The PDK used here is ASAP7 with modified .lib files: the timing, capacitance and power values were changed, while the .lef, .gds and wire RC files are unchanged. All results below are for the modified .lib, and differ from what the original PDK gives.

===== config.mk =====
export PLATFORM = asap7
export DESIGN_NAME = ram_share_arbiter
export DESIGN_NICKNAME = d
export VERILOG_FILES = /design/src/rtl/ram_share_arbiter.sv
export SDC_FILE = /design/constraint.sdc
export NUM_CORES = 1
export LEC_CHECK = 0
export BUFFER_PORTS_ARGS = -buffer_cell BUFx2_ASAP7_75t_R
export CORE_ASPECT_RATIO = 0.9
export CORE_MARGIN = 1.2
export CORE_UTILIZATION = 55
export CORNER = TC
export CTS_CLUSTER_DIAMETER = 25
export DETAILED_ROUTE_END_ITERATION = 10
export PLACE_DENSITY = 0.86
export SLEW_MARGIN = 5
export SYNTH_ARGS = -nofsm -noshare
export SYNTH_HDL_FRONTEND = slang
export SYNTH_SLANG_ARGS = --single-unit
export TC_NLDM_LIB_FILES = /design/modified/asap7sc7p5t_AO_RVT_TT_nldm_211120.lib /design/modified/asap7sc7p5t_INVBUF_RVT_TT_nldm_220122.lib /design/modified/asap7sc7p5t_OA_RVT_TT_nldm_211120.lib /design/modified/asap7sc7p5t_SIMPLE_RVT_TT_nldm_211120.lib /design/modified/asap7sc7p5t_SEQ_RVT_TT_nldm_220123.lib

===== constraint.sdc =====
# times in ps, capacitances in fF
create_clock -name clk -period 550 [get_ports clk]
set_clock_uncertainty 5 [all_clocks]
set_input_delay 0 -clock clk [delete_from_list [all_inputs] [get_ports clk]]
set_output_delay 0 -clock clk [all_outputs]
set_load 2 [all_outputs]

===== src/rtl/ram_share_arbiter.sv =====
// ram_share_arbiter: two req/ack clients share one single-port RAM through an IDLE/ACCESS/DONE sequencer.
// Optional feature macro RAM_ARB_ROUND_ROBIN_EN selects round-robin arbitration; otherwise port 0 has fixed priority.
module ram_share_arbiter #(
  parameter int ADDR_W = 4,
  parameter int DATA_W = 8
) (
  input  logic              clk,
  input  logic              rst_n,
  input  logic              req_0,
  input  logic              req_1,
  input  logic              we_0,
  input  logic              we_1,
  input  logic [ADDR_W-1:0] addr_0,
  input  logic [ADDR_W-1:0] addr_1,
  input  logic [DATA_W-1:0] wdata_0,
  input  logic [DATA_W-1:0] wdata_1,
  output logic              ack_0,
  output logic              ack_1,
  output logic [DATA_W-1:0] rdata_0,
  output logic [DATA_W-1:0] rdata_1,
  output logic              ram_wr,
  output logic              ram_rd,
  output logic [ADDR_W-1:0] ram_addr,
  output logic [DATA_W-1:0] ram_wdata,
  input  logic [DATA_W-1:0] ram_rdata,
  output logic              busy
);

  typedef enum logic [1:0] {IDLE, ACCESS, DONE} state_t;

  state_t              state;
  state_t              state_next;
  logic                we_r;
  logic [ADDR_W-1:0]   addr_r;
  logic [DATA_W-1:0]   wdata_r;
  logic                grant_r;
  logic                last_grant;
  logic                elig_0;
  logic                elig_1;
  logic                any_elig;
  logic                win;

  // A port whose ack is high this cycle is still presenting the request that just completed.
  always_comb begin
    elig_0   = req_0 & ~ack_0;
    elig_1   = req_1 & ~ack_1;
    any_elig = elig_0 | elig_1;
`ifdef RAM_ARB_ROUND_ROBIN_EN
    if (elig_0 && elig_1) win = ~last_grant;
    else if (elig_0)      win = 1'b0;
    else if (elig_1)      win = 1'b1;
    else                  win = last_grant;
`else
    if (elig_0)           win = 1'b0;
    else if (elig_1)      win = 1'b1;
    else                  win = last_grant;
`endif
  end

  always_comb begin
    state_next = state;
    case (state)
      IDLE:    if (any_elig) state_next = ACCESS;
      ACCESS:  state_next = DONE;
      DONE:    state_next = IDLE;
      default: state_next = IDLE;
    endcase
  end

  // Strobes decode from the async-reset state register, so they drop the moment rst_n falls.
  always_comb begin
    ram_wr    = (state == ACCESS) &  we_r;
    ram_rd    = (state == ACCESS) & ~we_r;
    ram_addr  = addr_r;
    ram_wdata = wdata_r;
    busy      = (state != IDLE);
  end

  always_ff @(posedge clk or negedge rst_n) begin
    if (!rst_n) begin
      state      <= IDLE;
      we_r       <= 1'b0;
      addr_r     <= '0;
      wdata_r    <= '0;
      grant_r    <= 1'b0;
      last_grant <= 1'b1;
      ack_0      <= 1'b0;
      ack_1      <= 1'b0;
      rdata_0    <= '0;
      rdata_1    <= '0;
    end else begin
      state <= state_next;
      ack_0 <= 1'b0;
      ack_1 <= 1'b0;
      if (state == IDLE && any_elig) begin
        grant_r    <= win;
        last_grant <= win;
        we_r       <= win ? we_1    : we_0;
        addr_r     <= win ? addr_1  : addr_0;
        wdata_r    <= win ? wdata_1 : wdata_0;
      end
      // RAM read data registered at the ACCESS edge is captured here.
      if (state == DONE) begin
        if (grant_r) begin
          ack_1 <= 1'b1;
          if (!we_r) rdata_1 <= ram_rdata;
        end else begin
          ack_0 <= 1'b1;
          if (!we_r) rdata_0 <= ram_rdata;
        end
      end
    end
  end

endmodule


===== asap7_excerpts/config.mk =====
# Some lines of asap7/config.mk
# A value set with ?= is a default, which the design's own settings replace.
export DONT_USE_CELLS          = *x1p*_ASAP7* *xp*_ASAP7*
export DONT_USE_CELLS          += SDF* ICG*
export PLACE_DENSITY ?= 0.60
export MIN_ROUTING_LAYER       ?= M2
export MIN_CLK_ROUTING_LAYER   ?= M4
export MAX_ROUTING_LAYER       ?= M7

===== asap7_excerpts/tech.lef =====
# Some lines of asap7/lef/asap7_tech_1x_201209.lef
LAYER M1
  TYPE ROUTING ;
  DIRECTION VERTICAL ;
  PITCH 0.036 ;
  WIDTH 0.018 ;
END M1
LAYER M2
  TYPE ROUTING ;
  DIRECTION HORIZONTAL ;
  WIDTH 0.018 ;
  PITCH 0.045 0.036 ;
END M2
LAYER M3
  TYPE ROUTING ;
  DIRECTION VERTICAL ;
  PITCH 0.036 ;
  WIDTH 0.018 ;
END M3
LAYER M4
  TYPE ROUTING ;
  DIRECTION HORIZONTAL ;
  PITCH 0.048 ;
  WIDTH 0.024 ;
END M4
LAYER M5
  TYPE ROUTING ;
  DIRECTION VERTICAL ;
  PITCH 0.048 ;
  WIDTH 0.024 ;
END M5
LAYER M6
  TYPE ROUTING ;
  DIRECTION HORIZONTAL ;
  PITCH 0.064 ;
  WIDTH 0.032 ;
END M6
LAYER M7
  TYPE ROUTING ;
  DIRECTION VERTICAL ;
  PITCH 0.064 ;
  WIDTH 0.032 ;
  TYPE ROUTING ;
  DIRECTION VERTICAL ;
END M7
# Some lines of asap7/lef/asap7sc7p5t_28_R_1x_220121a.lef
SITE asap7sc7p5t
  CLASS CORE ;
  SIZE 0.054 BY 0.270 ;
END asap7sc7p5t

===== asap7_excerpts/setRC.tcl =====
# Some lines of asap7/setRC.tcl
# Resistance in kohm and capacitance in fF, per um of wire. Final timing uses extracted values instead.
set_layer_rc -layer M2 -resistance 4.62311E-02 -capacitance 1.84542E-01
set_layer_rc -layer M3 -resistance 3.63251E-02 -capacitance 1.53955E-01
set_layer_rc -layer M4 -resistance 2.03083E-02 -capacitance 1.89434E-01
set_layer_rc -layer M5 -resistance 1.93005E-02 -capacitance 1.71593E-01
set_layer_rc -layer M6 -resistance 1.18619E-02 -capacitance 1.76146E-01
set_layer_rc -layer M7 -resistance 1.25311E-02 -capacitance 1.47030E-01
set_wire_rc -signal -resistance 3.23151E-02 -capacitance 1.73323E-01
set_wire_rc -clock -resistance 5.13971E-02 -capacitance 1.44549E-01

===== asap7_excerpts/modified/cells.lib =====
/* modified .lib (not the original values) */
/* Excerpt of the modified library that the flow read. Cells: for some kinds of gate, the type with
   the most instances after synthesis (run 1). It also covers part of the worst setup path after
   layout (run 1). Delay tables are given for some arcs of that path, cut to the rows and columns
   near its slews and loads. Where several tables fit an arc's edges, the slowest sets its delay;
   tables that set no delay on this path are left out. Further tables are examples, with their first
   few index points only. All files have the units and conditions of the first. Other cells,
   attributes and tables are omitted. */
/* /design/modified/asap7sc7p5t_AO_RVT_TT_nldm_211120.lib (modified) */
library (asap7sc7p5t_AO_RVT_TT_nldm_211120) {
  delay_model : table_lookup;
  capacitive_load_unit (1,ff);
  leakage_power_unit : "1pW";
  time_unit : "1ps";
  voltage_unit : "1V";
  input_threshold_pct_fall : 50;
  input_threshold_pct_rise : 50;
  nom_voltage : 0.7;
  output_threshold_pct_fall : 50;
  output_threshold_pct_rise : 50;
  slew_lower_threshold_pct_fall : 10;
  slew_lower_threshold_pct_rise : 10;
  slew_upper_threshold_pct_fall : 90;
  slew_upper_threshold_pct_rise : 90;
  lu_table_template (delay_template_7x7_x1) {
    variable_1 : input_net_transition;
    variable_2 : total_output_net_capacitance;
  }
  power_lut_template (power_template_7x7_x1) {
    variable_1 : input_transition_time;
    variable_2 : total_output_net_capacitance;
  }
  cell (AOI22x1_ASAP7_75t_R) {
    area : 0.1458;
    leakage_power () {
      value : 188.686;
    }
    pin (Y) {
      direction : output;
      function : "(!A1 * !B1) + (!A1 * !B2) + (!A2 * !B1) + (!A2 * !B2)";
      timing () {
        related_pin : "B1";
        timing_sense : negative_unate;
        timing_type : combinational;
        when : "(!A1 * !A2 * B2)";
        cell_fall (delay_template_7x7_x1) {
          index_1 ("40, 80");
          index_2 ("0.72, 1.44");
          values ( \
            "11.8249, 13.8673", \
            "15.2948, 17.8744" \
          );
        }
      }
      internal_power () {
        related_pin : "B2";
        when : "(!A1 * !A2 * B1)";
        rise_power (power_template_7x7_x1) {
          index_1 ("5, 10, 20");
          index_2 ("0.72, 1.44");
          values ( \
            "0.487638, 0.492239", \
            "0.478255, 0.483949", \
            "0.469999, 0.474762" \
          );
        }
      }
    }
    pin (A1) {
      direction : input;
      capacitance : 0.9427;
    }
    pin (A2) {
      direction : input;
      capacitance : 1.06081;
    }
    pin (B1) {
      direction : input;
      capacitance : 0.86016;
    }
    pin (B2) {
      direction : input;
      capacitance : 0.986788;
    }
  }
}
/* /design/modified/asap7sc7p5t_INVBUF_RVT_TT_nldm_220122.lib (modified) */
library (asap7sc7p5t_INVBUF_RVT_TT_nldm_211120) {
  lu_table_template (delay_template_7x7_x1) {
    variable_1 : input_net_transition;
    variable_2 : total_output_net_capacitance;
  }
  power_lut_template (power_template_7x7_x1) {
    variable_1 : input_transition_time;
    variable_2 : total_output_net_capacitance;
  }
  cell (BUFx2_ASAP7_75t_R) {
    area : 0.0729;
    leakage_power () {
      value : 125.512;
    }
    pin (Y) {
      direction : output;
      function : "A";
      timing () {
        related_pin : "A";
        timing_sense : positive_unate;
        timing_type : combinational;
        cell_fall (delay_template_7x7_x1) {
          index_1 ("10, 20, 40");
          index_2 ("1.44, 2.88");
          values ( \
            "23.379, 26.9407", \
            "27.6478, 31.1102", \
            "35.1147, 38.7691" \
          );
        }
      }
    }
    pin (A) {
      direction : input;
      capacitance : 0.598392;
    }
  }
  cell (INVx1_ASAP7_75t_R) {
    area : 0.04374;
    leakage_power () {
      value : 36.3227;
    }
    pin (Y) {
      direction : output;
      function : "!A";
      timing () {
        related_pin : "A";
        timing_sense : negative_unate;
        timing_type : combinational;
        cell_rise (delay_template_7x7_x1) {
          index_1 ("5, 10, 20");
          index_2 ("0.72, 1.44, 2.88");
          values ( \
            "5.31851, 7.57776, 11.9931", \
            "6.69851, 8.94424, 13.3309", \
            "8.92676, 11.7568, 16.2967" \
          );
        }
      }
      internal_power () {
        related_pin : "A";
        rise_power (power_template_7x7_x1) {
          index_1 ("5, 10, 20");
          index_2 ("0.72, 1.44, 2.88");
          values ( \
            "0.199385, 0.204601, 0.208126", \
            "0.190629, 0.19555, 0.197057", \
            "0.187559, 0.19067, 0.196854" \
          );
        }
      }
    }
    pin (A) {
      direction : input;
      capacitance : 0.471145;
    }
  }
}
/* /design/modified/asap7sc7p5t_OA_RVT_TT_nldm_211120.lib (modified) */
library (asap7sc7p5t_OA_RVT_TT_nldm_211120) {
  lu_table_template (delay_template_7x7_x1) {
    variable_1 : input_net_transition;
    variable_2 : total_output_net_capacitance;
  }
  cell (OA211x2_ASAP7_75t_R) {
    area : 0.11664;
    leakage_power () {
      value : 102.99;
    }
    pin (Y) {
      direction : output;
      function : "(A1 * B * C) + (A2 * B * C)";
      timing () {
        related_pin : "B";
        timing_sense : positive_unate;
        timing_type : combinational;
        when : "(A1 * A2 * C)";
        cell_fall (delay_template_7x7_x1) {
          index_1 ("20, 40, 80");
          index_2 ("1.44, 2.88, 5.76");
          values ( \
            "38.129, 41.951, 48.0629", \
            "45.3414, 49.1129, 55.2731", \
            "58.5747, 62.4508, 68.5852" \
          );
        }
      }
    }
    pin (A1) {
      direction : input;
      capacitance : 0.556425;
    }
    pin (A2) {
      direction : input;
      capacitance : 0.589275;
    }
    pin (B) {
      direction : input;
      capacitance : 0.448946;
    }
    pin (C) {
      direction : input;
      capacitance : 0.461078;
    }
  }
}
/* /design/modified/asap7sc7p5t_SIMPLE_RVT_TT_nldm_211120.lib (modified) */
library (asap7sc7p5t_SIMPLE_RVT_TT_nldm_211120) {
  lu_table_template (delay_template_7x7_x1) {
    variable_1 : input_net_transition;
    variable_2 : total_output_net_capacitance;
  }
  cell (AND4x2_ASAP7_75t_R) {
    area : 0.11664;
    pin (Y) {
      direction : output;
      function : "(A * B * C * D)";
      timing () {
        related_pin : "B";
        timing_sense : positive_unate;
        timing_type : combinational;
        cell_rise (delay_template_7x7_x1) {
          index_1 ("80, 160");
          index_2 ("11.52, 23.04, 46.08");
          values ( \
            "69.6911, 91.6231, 133.9", \
            "80.3986, 102.375, 145.014" \
          );
        }
      }
    }
    pin (A) {
      direction : input;
      capacitance : 0.659453;
    }
    pin (B) {
      direction : input;
      capacitance : 0.611782;
    }
    pin (C) {
      direction : input;
      capacitance : 0.609038;
    }
    pin (D) {
      direction : input;
      capacitance : 0.628056;
    }
  }
  cell (AND5x1_ASAP7_75t_R) {
    area : 0.11664;
    leakage_power () {
      value : 73.2106;
    }
    pin (Y) {
      direction : output;
      function : "(A * B * C * D * E)";
    }
    pin (A) {
      direction : input;
      capacitance : 0.572154;
    }
    pin (B) {
      direction : input;
      capacitance : 0.519105;
    }
    pin (C) {
      direction : input;
      capacitance : 0.518075;
    }
    pin (D) {
      direction : input;
      capacitance : 0.519672;
    }
    pin (E) {
      direction : input;
      capacitance : 0.560577;
    }
  }
  cell (NAND2x1_ASAP7_75t_R) {
    area : 0.08748;
    leakage_power () {
      value : 78.4625;
    }
    pin (Y) {
      direction : output;
      function : "(!A) + (!B)";
      timing () {
        related_pin : "A";
        timing_sense : negative_unate;
        timing_type : combinational;
        cell_rise (delay_template_7x7_x1) {
          index_1 ("5, 10");
          index_2 ("0.72, 1.44, 2.88");
          values ( \
            "9.85825, 12.6742, 18.1667", \
            "11.4879, 14.3963, 19.8704" \
          );
        }
      }
    }
    pin (A) {
      direction : input;
      capacitance : 0.950576;
    }
    pin (B) {
      direction : input;
      capacitance : 0.950718;
    }
  }
  cell (NOR2x1_ASAP7_75t_R) {
    area : 0.08748;
    leakage_power () {
      value : 63.1884;
    }
    pin (Y) {
      direction : output;
      function : "(!A * !B)";
      timing () {
        related_pin : "A";
        timing_sense : negative_unate;
        timing_type : combinational;
        cell_rise (delay_template_7x7_x1) {
          index_1 ("5, 10, 20");
          index_2 ("0.72, 1.44, 2.88");
          values ( \
            "9.4011, 12.243, 17.8417", \
            "10.9242, 13.7885, 19.4163", \
            "13.3423, 16.5296, 22.1876" \
          );
        }
      }
    }
    pin (A) {
      direction : input;
      capacitance : 0.811102;
    }
    pin (B) {
      direction : input;
      capacitance : 0.823916;
    }
  }
  cell (OR4x1_ASAP7_75t_R) {
    area : 0.10206;
    leakage_power () {
      value : 93.2682;
    }
    pin (Y) {
      direction : output;
      function : "(A) + (B) + (C) + (D)";
      timing () {
        related_pin : "A";
        timing_sense : positive_unate;
        timing_type : combinational;
        cell_rise (delay_template_7x7_x1) {
          index_1 ("5, 10");
          index_2 ("0.72, 1.44");
          values ( \
            "9.31258, 11.4279", \
            "10.4821, 12.5874" \
          );
        }
      }
    }
    pin (A) {
      direction : input;
      capacitance : 0.524634;
    }
    pin (B) {
      direction : input;
      capacitance : 0.485632;
    }
    pin (C) {
      direction : input;
      capacitance : 0.482044;
    }
    pin (D) {
      direction : input;
      capacitance : 0.499164;
    }
  }
  cell (TIEHIx1_ASAP7_75t_R) {
    area : 0.04374;
    leakage_power () {
      value : 0.84176;
    }
    pin (H) {
      direction : output;
      function : "1";
    }
  }
}
/* /design/modified/asap7sc7p5t_SEQ_RVT_TT_nldm_220123.lib (modified) */
library (asap7sc7p5t_SEQ_RVT_TT_nldm_220123) {
  lu_table_template (delay_template_7x7) {
    variable_1 : input_net_transition;
    variable_2 : total_output_net_capacitance;
  }
  power_lut_template (passive_power_template_7x1) {
    variable_1 : input_transition_time;
  }
  cell (DFFASRHQNx1_ASAP7_75t_R) {
    area : 0.37908;
    leakage_power () {
      value : 161.591;
    }
    pin (QN) {
      direction : output;
      function : "IQN";
      timing () {
        related_pin : "CLK";
        timing_sense : non_unate;
        timing_type : rising_edge;
        cell_rise (delay_template_7x7) {
          index_1 ("20, 40");
          index_2 ("5.76, 11.52, 23.04, 46.08");
          values ( \
            "67.3576, 86.7968, 123.474, 196.543", \
            "71.8201, 91.24, 128.043, 200.87" \
          );
        }
      }
    }
    pin (CLK) {
      direction : input;
      capacitance : 0.384206;
      internal_power () {
        when : "(!D * !RESETN * !SETN * !QN)";
        rise_power (passive_power_template_7x1) {
          index_1 ("5, 10");
          values ( \
            "0.288375, 0.285237" \
          );
        }
      }
    }
    pin (D) {
      direction : input;
      capacitance : 0.466194;
    }
    pin (RESETN) {
      direction : input;
      capacitance : 0.614026;
    }
    pin (SETN) {
      direction : input;
      capacitance : 0.895944;
    }
    ff (IQN,IQNN) {
      clear : "!SETN";
      clocked_on : "CLK";
      next_state : "!D";
      preset : "!RESETN";
    }
  }
}

# results with the modified .lib
The excerpt's cells in the synthesized netlist (run 1) --
Cells by type:
- INVx1 | number 48, area 2.100 µm²
- DFFASRHQNx1 | number 34, area 12.889 µm²
- AND5x1 | number 16, area 1.866 µm²
- AOI22x1 | number 14, area 2.041 µm²
- OA211x2 | number 13, area 1.516 µm²
- OR4x1 | number 13, area 1.327 µm²
- BUFx2 | number 5, area 0.364 µm²
- AND4x2 | number 1, area 0.117 µm²
- NAND2x1 | number 1, area 0.087 µm²
- NOR2x1 | number 1, area 0.087 µm²
- TIEHIx1 | number 1, area 0.044 µm²
- other types (13) | number 36, area 3.660 µm²
- total | number 183, area 26.098 µm²

Slew, load and delay along the final worst setup path (run 1) --
Extracted parasitics: loads include the wires, and delays are computed at the effective capacitance, not at the whole load.
Start of the path: path type flip-flop to flip-flop, clock arrival at the launching flip-flop 58.3 ps
Arcs:
- DFFASRHQNx1 | arc CLK -> QN, edge in and out rise -> rise, input wire delay 0.0 ps, input transition 28.8 ps, fanout 21, output load 14.84 fF, cell delay 98.6 ps, arrival at the output 156.9 ps
- AND4x2 | arc B -> Y, edge in and out rise -> rise, input wire delay 0.6 ps, input transition 116.6 ps, fanout 13, output load 13.34 fF, cell delay 76.4 ps, arrival at the output 233.9 ps
- AOI22x1 | arc B1 -> Y, edge in and out rise -> fall, input wire delay 4.1 ps, input transition 68.5 ps, fanout 1, output load 0.73 fF, cell delay 14.3 ps, arrival at the output 252.4 ps
- OA211x2 | arc B -> Y, edge in and out fall -> fall, input wire delay 0.1 ps, input transition 23.4 ps, fanout 1, output load 0.78 fF, cell delay 37.6 ps, arrival at the output 290.1 ps
- BUFx2 | arc A -> Y, edge in and out fall -> fall, input wire delay 0.1 ps, input transition 12.5 ps, fanout 1, output load 0.72 fF, cell delay 22.7 ps, arrival at the output 312.8 ps
End of the path: data arrival time 312.9 ps, data required time 601.6 ps, path slack 288.7 ps

# results with the modified .lib
==> results of run 1 <==
==> metal layers <==
| metal | share of wire [%] | wire length (um) | vias to the layer above |
|---|---|---|---|
| M1 | - | - | 908 |
| M2 | 30 | 203 | 1219 |
| M3 | 47 | 324 | 246 |
| M4 | 15 | 102 | 49 |
| M5 | 7.6 | 52 | 0 |
| M6 | 0 | 0 | 0 |
| M7 | 0 | 0 | - |
==> per-stage QoR <==
stage | area [sq um] | total power [mW] | instances
2_1_floorplan | 27.5 | 0.351 | 216
3_3_place_gp | 32.7 | 0.392 | 320
3_5_place_dp | 32.7 | 0.396 | 320
4_1_cts | 36.7 | 0.464 | 375
5_1_grt | 37.0 | 0.483 | 380
6_report | 37.0 | 0.468 | 380
==> power breakdown <==
| part | switching (mW) | total, mW | leakage (nW) | internal, mW |
|---|---|---|---|---|
| Combinational | 0.112 | 0.271 | 16.2 | 0.159 |
| Clock | 0.0205 | 0.0343 | 0.350 | 0.0138 |
| Sequential | 0.0328 | 0.163 | 3.29 | 0.130 |
| Total | 0.165 | 0.468 | 19.9 | 0.303 |
==> state kept, by name, summed over array words and instances, names as in the netlist <==
name and count:
state 2, ack_1 1, rdata_1 8, we_r 1, rdata_0 8, ram_addr 4
ack_0 1, ram_wdata 8, grant_r 1
==> synthesized netlist by cell type <==
cell and number:
TIEHIx1 1, AND2x2 2, OR4x1 13, BUFx12f 1, INVx1 48, BUFx2 5
AND4x2 1, OR2x2 1, INVx2 1, OAI22x1 1, NOR2x1 1, AOI21x1 2
OR4x2 2, AND3x1 4, OA211x2 13, DFFASRHQNx1 34, NAND2x1 1, AND2x4 1
AOI22x1 14, BUFx3 4, AND5x1 16, AO21x1 14, BUFx6f 2, INVx5 1
==> area by class of cell <==
| type | instances | area share, % |
|---|---|---|
| Sequential cell | 34 | 34.8 |
| Multi-Input combinational cell | 86 | 26.0 |
| Timing Repair Buffer | 123 | 24.2 |
| Inverter | 50 | 6.10 |
| Tie cell | 34 | 4.02 |
| Tap cell | 46 | 3.62 |
| Clock buffer | 5 | 0.984 |
| Clock inverter | 2 | 0.236 |
==> logic make-up after synthesis <==
| group | after synthesis |
|---|---|
| buf+inv | 62 |
| compound gates | 44 |
| simple gates | 42 |
| flops | 34 |
| other cells | 1 |
==> timing repair <==
item | in CTS | in global routing
setup buffers | 0 | 0
endpoints found under the setup margin | 0 | 0
endpoints found under the hold margin | 65 | 5
hold buffers | 48 | 5
==> worst paths after layout <==
path	cells after the start	startpoint	endpoint
worst max-delay path	4	state[0]$_DFFE_PN0P_	ram_wdata[7]$_DFFE_PN0P_
worst min-delay path	4	wdata_1[0]	ram_wdata[0]$_DFFE_PN0P_
worst max register to register	4	state[0]$_DFFE_PN0P_	ram_wdata[7]$_DFFE_PN0P_
worst min register to register	1	rdata_0[2]$_DFFE_PN0P_	rdata_0[2]$_DFFE_PN0P_
max in group asynchronous	3	rst_n	rdata_1[0]$_DFFE_PN0P_
min in group asynchronous	3	rst_n	ram_addr[2]$_DFFE_PN0P_
==> critical path, cell delays in order, from the launching register on <==
cell and delay [ps]:
DFFASRHQNx1 99, AND4x2 76, AOI22x1 14, OA211x2 38, BUFx2 23
==> results, run 1 <==
- The maximum root-to-sink buffer count is 2.
- Setup violations remaining at the end of the flow were counted as 0.
- The number of cells upsized or downsized after cts is 0.
- Leaving out fill and tap cells, the most frequent cells in the layout are 128 x BUFx2, 50 x INVx1, 34 x DFFASRHQNx1, 34 x TIEHIx1, 16 x AND5x1.
- Entering global routing, the biggest net connects 35 pins.
- Setup repair after global routing left no endpoint under its margin.
- STA puts the critical path data required time at 602 ps.
- On the final layout, the worst hold slack is 2.01 ps.
- After synthesis the netlist holds a flip-flop and latch count of 34.
- The detail route stage leaves a number of antenna-violating nets equal to 0.
- The top cell type by area accounts for 49.4% of the synthesized area.
- The layout overhead on the synthesized area is 41.9%.
- Clock tree synthesis found a total of 34 sinks.
- Power spread over the standard cell area amounts to 12600 mW/mm^2.
- The largest area contributor in the synthesized netlist is DFFASRHQNx1.
- The total DRC errors in the routed layout is 0.
- The adder-cell share of the synthesized area is 0%.
- After clock tree synthesis, the clock-pin slew on the worst setup and hold paths is 32 ps.
- The path class of the tightest hold or removal check is input port to flip-flop.
- By area the synthesized netlist is led by DFFASRHQNx1 49%, INVx1 8.0%, AOI22x1 7.8%.
- The number of hold violations in the final report is 0.
- The flow ran to the end, and the final reports show no timing, DRC or antenna violations.
- The worst slew slack as a fraction of its limit is 52.7%.
- The total overflow reported by the global router is 0.
- The aggregate negative setup slack is 0 ps.
- By area, the combinational part of the netlist is dominated by compound AO/OA/AOI/OAI gates.
- The most used routing layer is M2.
- The worst setup path is launched from a flip-flop.
- The total number of vias is 2422.
- The pre-antenna-repair detailed-routing pass consisted of 4 iterations.
- The type of element capturing the critical path is a flip-flop.
- The clock tree root driver cell is BUFx2.
- The count of yosys warnings during synthesis is 1.
- The static leakage is 19.9 nW.
- The die boundary width is 9.66 um.
- The global routing M2 resource utilization is 21.2%.
- The post-synth design cell area is 26.1 sq um.
- Once the floorplan was initialized, standard cells occupied 58.5% of the core.
- The area taken by multi-input logic gates is 9.64 sq um.
- The repair_antennas step left the layout with diodes totalling 0.
- The area inside the core boundary is 44.6 sq um.
- In the global route stage, M3 resource usage came out at 18.8%.
- For this block, the initial DRC count from the detailed router was 85.
- The first-pass GRT wire length is 1060 um.
- The via count of the first global-routing pass is 2257.
- The area of all sequential standard cells is 12.9 sq um.
- The die area is 86.3 sq um.
- Across the run, the number of max-cap violations was 0.
- The clock buffer count from CTS is 5.
- The detailed-route wire length per cell is 1.80 um.
- Of the cells placed in the final design, the portion with a size suffix greater than 1 is 44.9%.
- Leaving out fill and tap cells, the most frequent cell in the layout is BUFx2.
- The floorplan die height is 8.94 um.
- The routed via count divided by cell count is 6.37.
- Detailed placement ended at an HPWL of 439 um.
- The maximum clock frequency is 3830 MHz.
- The xor and xnor fraction of the mapped netlist area is 0%.
- The number of slew-limit violations in the final report is 0.
- Global routing consumed, on the M4 layer, 3.40% of the routing resources.
- The share of synthesized area occupied by flip-flops and latches is 49.4%.
- The peak supply drop is 0.00468 V.
- The clock tree synthesis step divided the H-tree into 2 levels.
- Input and output buffers added on the ports amount to 70.
- The routed design has 683 um of wire.
- The synthesized netlist devotes 19.8% of its cell area to compound gates.
- The setup check on the worst reg-to-reg path leaves a slack of 289 ps.
- Clock latency on the worst-skew pair, taken at its later pin, is 60 ps.
- The net count of the finished layout is 372.
- After floorplanning, the core was divided into 23 placement rows.
- Data on the critical path arrives at its endpoint at 313 ps.
- For the pin with the worst max-slew slack, the measured transition is 151 ps.
- Each instance of the synthesized netlist takes up on average 0.143 sq um.
- The post-layout minimum cycle time is 261 ps.
- Once routing completed, OpenROAD measured the worst setup slack at 289 ps.
- The synthesized netlist contains 24 unique library cells.
- At the end of routability-driven placement, the weighted congestion stood at 0.557.
- Global routing used 9.80% of the available tracks across all layers.
- Of the available clock period, the critical path in the final layout requires 47.5%.
- The utilization after layout is 83.0%.
- The number of inserted filler cells in the final layout is 213.
- The count of mapped cells out of synthesis is 183.
- The total I/O pin count is 71.
- The highest fanout seen on the critical path is 21.
- The worst setup path is of the flip-flop to flip-flop kind.
- The worst setup slack after placement is 318 ps.
- The clock tree from TritonCTS is built.
- After Yosys synthesis, and, or, nand and nor cells account for 17.2% of the synthesized area.
No activity file was read; power rests on OpenSTA's default activity.
==> run 2, diff against run 1 <==
Settings changed: CORE_UTILIZATION 55 to 51, PLACE_DENSITY 0.86 to 0.81.
Clock period 550 ps to 250 ps, I/O delays scaled along.
# results with the modified .lib
==> run 2 against run 1 <==
  * Global-route usage fell by 0.76 points
  * Clock power rose to 3.1 times the previous value
  * Utilization decreased by 3.3 points
  * Largest cell class unchanged
  * Critical endpoint is now ram_wr
  * Total power increased by 130%
  * Combinational power increased by 130%
  * Sequential cell count did not move
  * Routed wire length is 1.8% lower
  * Sequential share of layout area is 1.3 points lower
==> results, run 2 (same netlist as run 1, synthesis figures left out) <==
- The number of hold violations in the final report was 0 (unchanged).
- The die boundary width came to 9.94 um (was 9.66 um).
- The number of input and output port buffers inserted came to 70 (unchanged).
- The classification of the worst setup path is flip-flop to output port (was flip-flop to flip-flop).
- The number of iterations in the first detailed-routing pass is 4 (unchanged).
- Result of the run: finished, final reports clean (unchanged).
- The data required time at the worst endpoint is 245 ps (was 602 ps).
- The final-stage net count is 387 (was 372).
- Based on the critical path, the design can be clocked at up to 4230 MHz.
- The antenna diode count is 0 (unchanged).
- The number of slew-limit violations in the final report is 0 (unchanged).
- The effective utilization at floorplan is 54.0% (was 58.5%).
- The via count of the first global-routing pass is 2316 (was 2257).
- The layout overhead on the synthesized area came to 47.5% (was 41.9%).
- The fraction of layout cells with a size suffix above 1 was 48.0% (was 44.9%).
- The minimum setup slack in the final design is 13.4 ps (was 289 ps).
- The detailed router's first-iteration violation count is 79 (was 85).
- The row count is 24 (was 23).
- The area taken by multi-input logic gates is 9.64 sq um (unchanged).
- The highest fanout seen on the critical path is 19 (was 21).
- The total DRC errors in the routed layout was 0 (unchanged).
- Commonest cells after routing, fill and taps aside: 141 x BUFx2, 48 x INVx1, 34 x DFFASRHQNx1, 34 x TIEHIx1, 16 x AND5x1 (was 128 x BUFx2, 50 x INVx1, 34 x DFFASRHQNx1, 34 x TIEHIx1, 16 x AND5x1).
- The commonest non-fill, non-tap cell in the layout is BUFx2 (unchanged).
- The ratio of final minimum period to clock period is 94.7%.
- The clock tree root driver cell is BUFx2 (unchanged).
- The post-placement cell area is 33.0 sq um (was 32.7 sq um).
- The path class of the lowest-slack min-delay path was input port to flip-flop (unchanged).
- RSZ-0062 raised after global routing: no (unchanged).
- The maximum root-to-sink buffer count is 2 (unchanged).
- The peak supply drop is 0.00714 V (was 0.00468 V).
- The total track usage came to 9.04% (was 9.80%).
- The final RePlAce weighted congestion is 0.546 (was 0.557).
- The worst endpoint data arrival time is 232 ps (was 313 ps).
- The static leakage is 21.3 nW (was 19.9 nW).
- The die area is 91.3 sq um (was 86.3 sq um).
- The worst slew slack as a fraction of its limit is 54.5% (was 52.7%).
- The smallest clock period supported by the final layout is computed as 237 ps.
- The total power consumption of the routed design is 1.07 mW (was 0.468 mW).
- The routed via count divided by cell count came to 6.38 (was 6.37).
- The remaining number of nets flagged by the antenna check after routing is 0 (unchanged).
- The clock buffer count from CTS came to 5 (unchanged).
- The total setup violations reported at the end of the flow came to 0 (unchanged).
- The total overflow reported by the global router is 0 (unchanged).
- The largest net degree at the start of global routing is 35 (unchanged).
- The first-pass GRT wire length came to 1080 um (was 1060 um).
- The utilization after layout came to 79.7% (was 83.0%).
- The number of inserted filler cells in the final layout is 245 (was 213).
- The clock insertion delay at the later pin of the skew report was 62 ps (was 60 ps).
- The depth of the CTS H-tree came to 2 (unchanged).
- The max capacitance violation total came to 0 (unchanged).
- The area of all sequential standard cells is 12.9 sq um (unchanged).
- The total number of vias is 2540 (was 2422).
- The clock input transition at the sequential cells of the worst setup and hold paths came to 31 ps (was 32 ps).
- The area inside the core boundary was 48.3 sq um (was 44.6 sq um).
- The worst setup slack after placement was 59.2 ps (was 318 ps).
- The aggregate negative setup slack is 0 ps (unchanged).
- The floorplan die height came to 9.19 um (was 8.94 um).
- The number of sinks handled by clock tree synthesis is 34 (unchanged).
- The design area is 38.5 sq um (was 37.0 sq um).
- The category of the worst setup path launch point was a flip-flop (unchanged).
- The type of element capturing the critical path is an output port (was flip-flop).
- The detailed-route wire length per cell is 1.69 um (was 1.80 um).
- The power density over cell area was 27700 mW/mm^2 (was 12600 mW/mm^2).
- The HPWL after detailed placement is 443 um (was 439 um).
- The final routed wirelength across all metal layers is 671 um (was 683 um).
- The post-CTS setup buffer count is 0 (unchanged).
- The clock tree from TritonCTS is built (unchanged).
- The slew at the pin closest to its max-slew limit is 146 ps (was 151 ps).
- The total I/O pin count is 71 (unchanged).
==> run 2: changes by cell type in the layout (fill, tap and decap cells not counted) <==
cell    before  now
BUFx6f       0    1
BUFx2      128  141
BUFx5        0    1
INVx1       50   48
BUFx4f       0    1
BUFx3        0    1
INVx4        0    1
==> run 2: worst paths after layout <==
path / from / end / slack, ps / cells past startpoint
worst max register to register: state[1]$_DFFE_PN0P_ / ram_addr[2]$_DFFE_PN0P_ / 29 / 4
worst max-delay path: we_r$_DFFE_PN0P_ / ram_wr / 13 / 3
max in group asynchronous: rst_n / ack_0$_DFF_PN0_ / 205 / 3
worst min register to register: rdata_0[3]$_DFFE_PN0P_ / rdata_0[3]$_DFFE_PN0P_ / 37 / 1
min in group asynchronous: rst_n / rdata_0[5]$_DFFE_PN0P_ / 3 / 3
worst min-delay path: wdata_1[7] / ram_wdata[7]$_DFFE_PN0P_ / 1 / 4
==> run 2: worst max-delay path, cell delays in order (launching register included) <==
cell and delay (ps):
DFFASRHQNx1 89, INVx1 28, AND3x1 27, BUFx2 25
==> run 2: stage by stage <==
step / instances / hold slack (ps)
floorplan: 216 / -21.9
global placement: 324 / 35.4
detailed placement: 324 / 35.8
CTS: 397 / 0.144
global route: 398 / 0.0451
finish: 398 / 1.19
==> run 2: area by class of cell <==
type / instances / share of cell area [%]
Inverter: 50 / 5.87
Clock buffer: 7 / 1.55
Timing Repair Buffer: 138 / 26.4
Tap cell: 48 / 3.63
Multi-Input combinational cell: 86 / 25.0
Clock inverter: 1 / 0.227
Sequential cell: 34 / 33.5
Tie cell: 34 / 3.86
==> run 2: timing repair <==
item,CTS,global route
gates resized for setup,0,0
hold endpoints to repair,65,1
hold buffers,65,1
==> run 2: power breakdown <==
part	switching, mW	internal (mW)	leakage, nW
registers	0.0613	0.285	3.29
logic	0.255	0.360	17.4
clock network	0.0513	0.0533	0.653
==> run 2: routing by layer <==
metal	vias to the layer above	track usage [%]	routed length, um
M1	939	-	-
M2	1307	20.4	218
M3	241	16.2	303
M7	-	0	0
M4	53	3.30	96
M6	0	0	0
M5	0	4.72	52
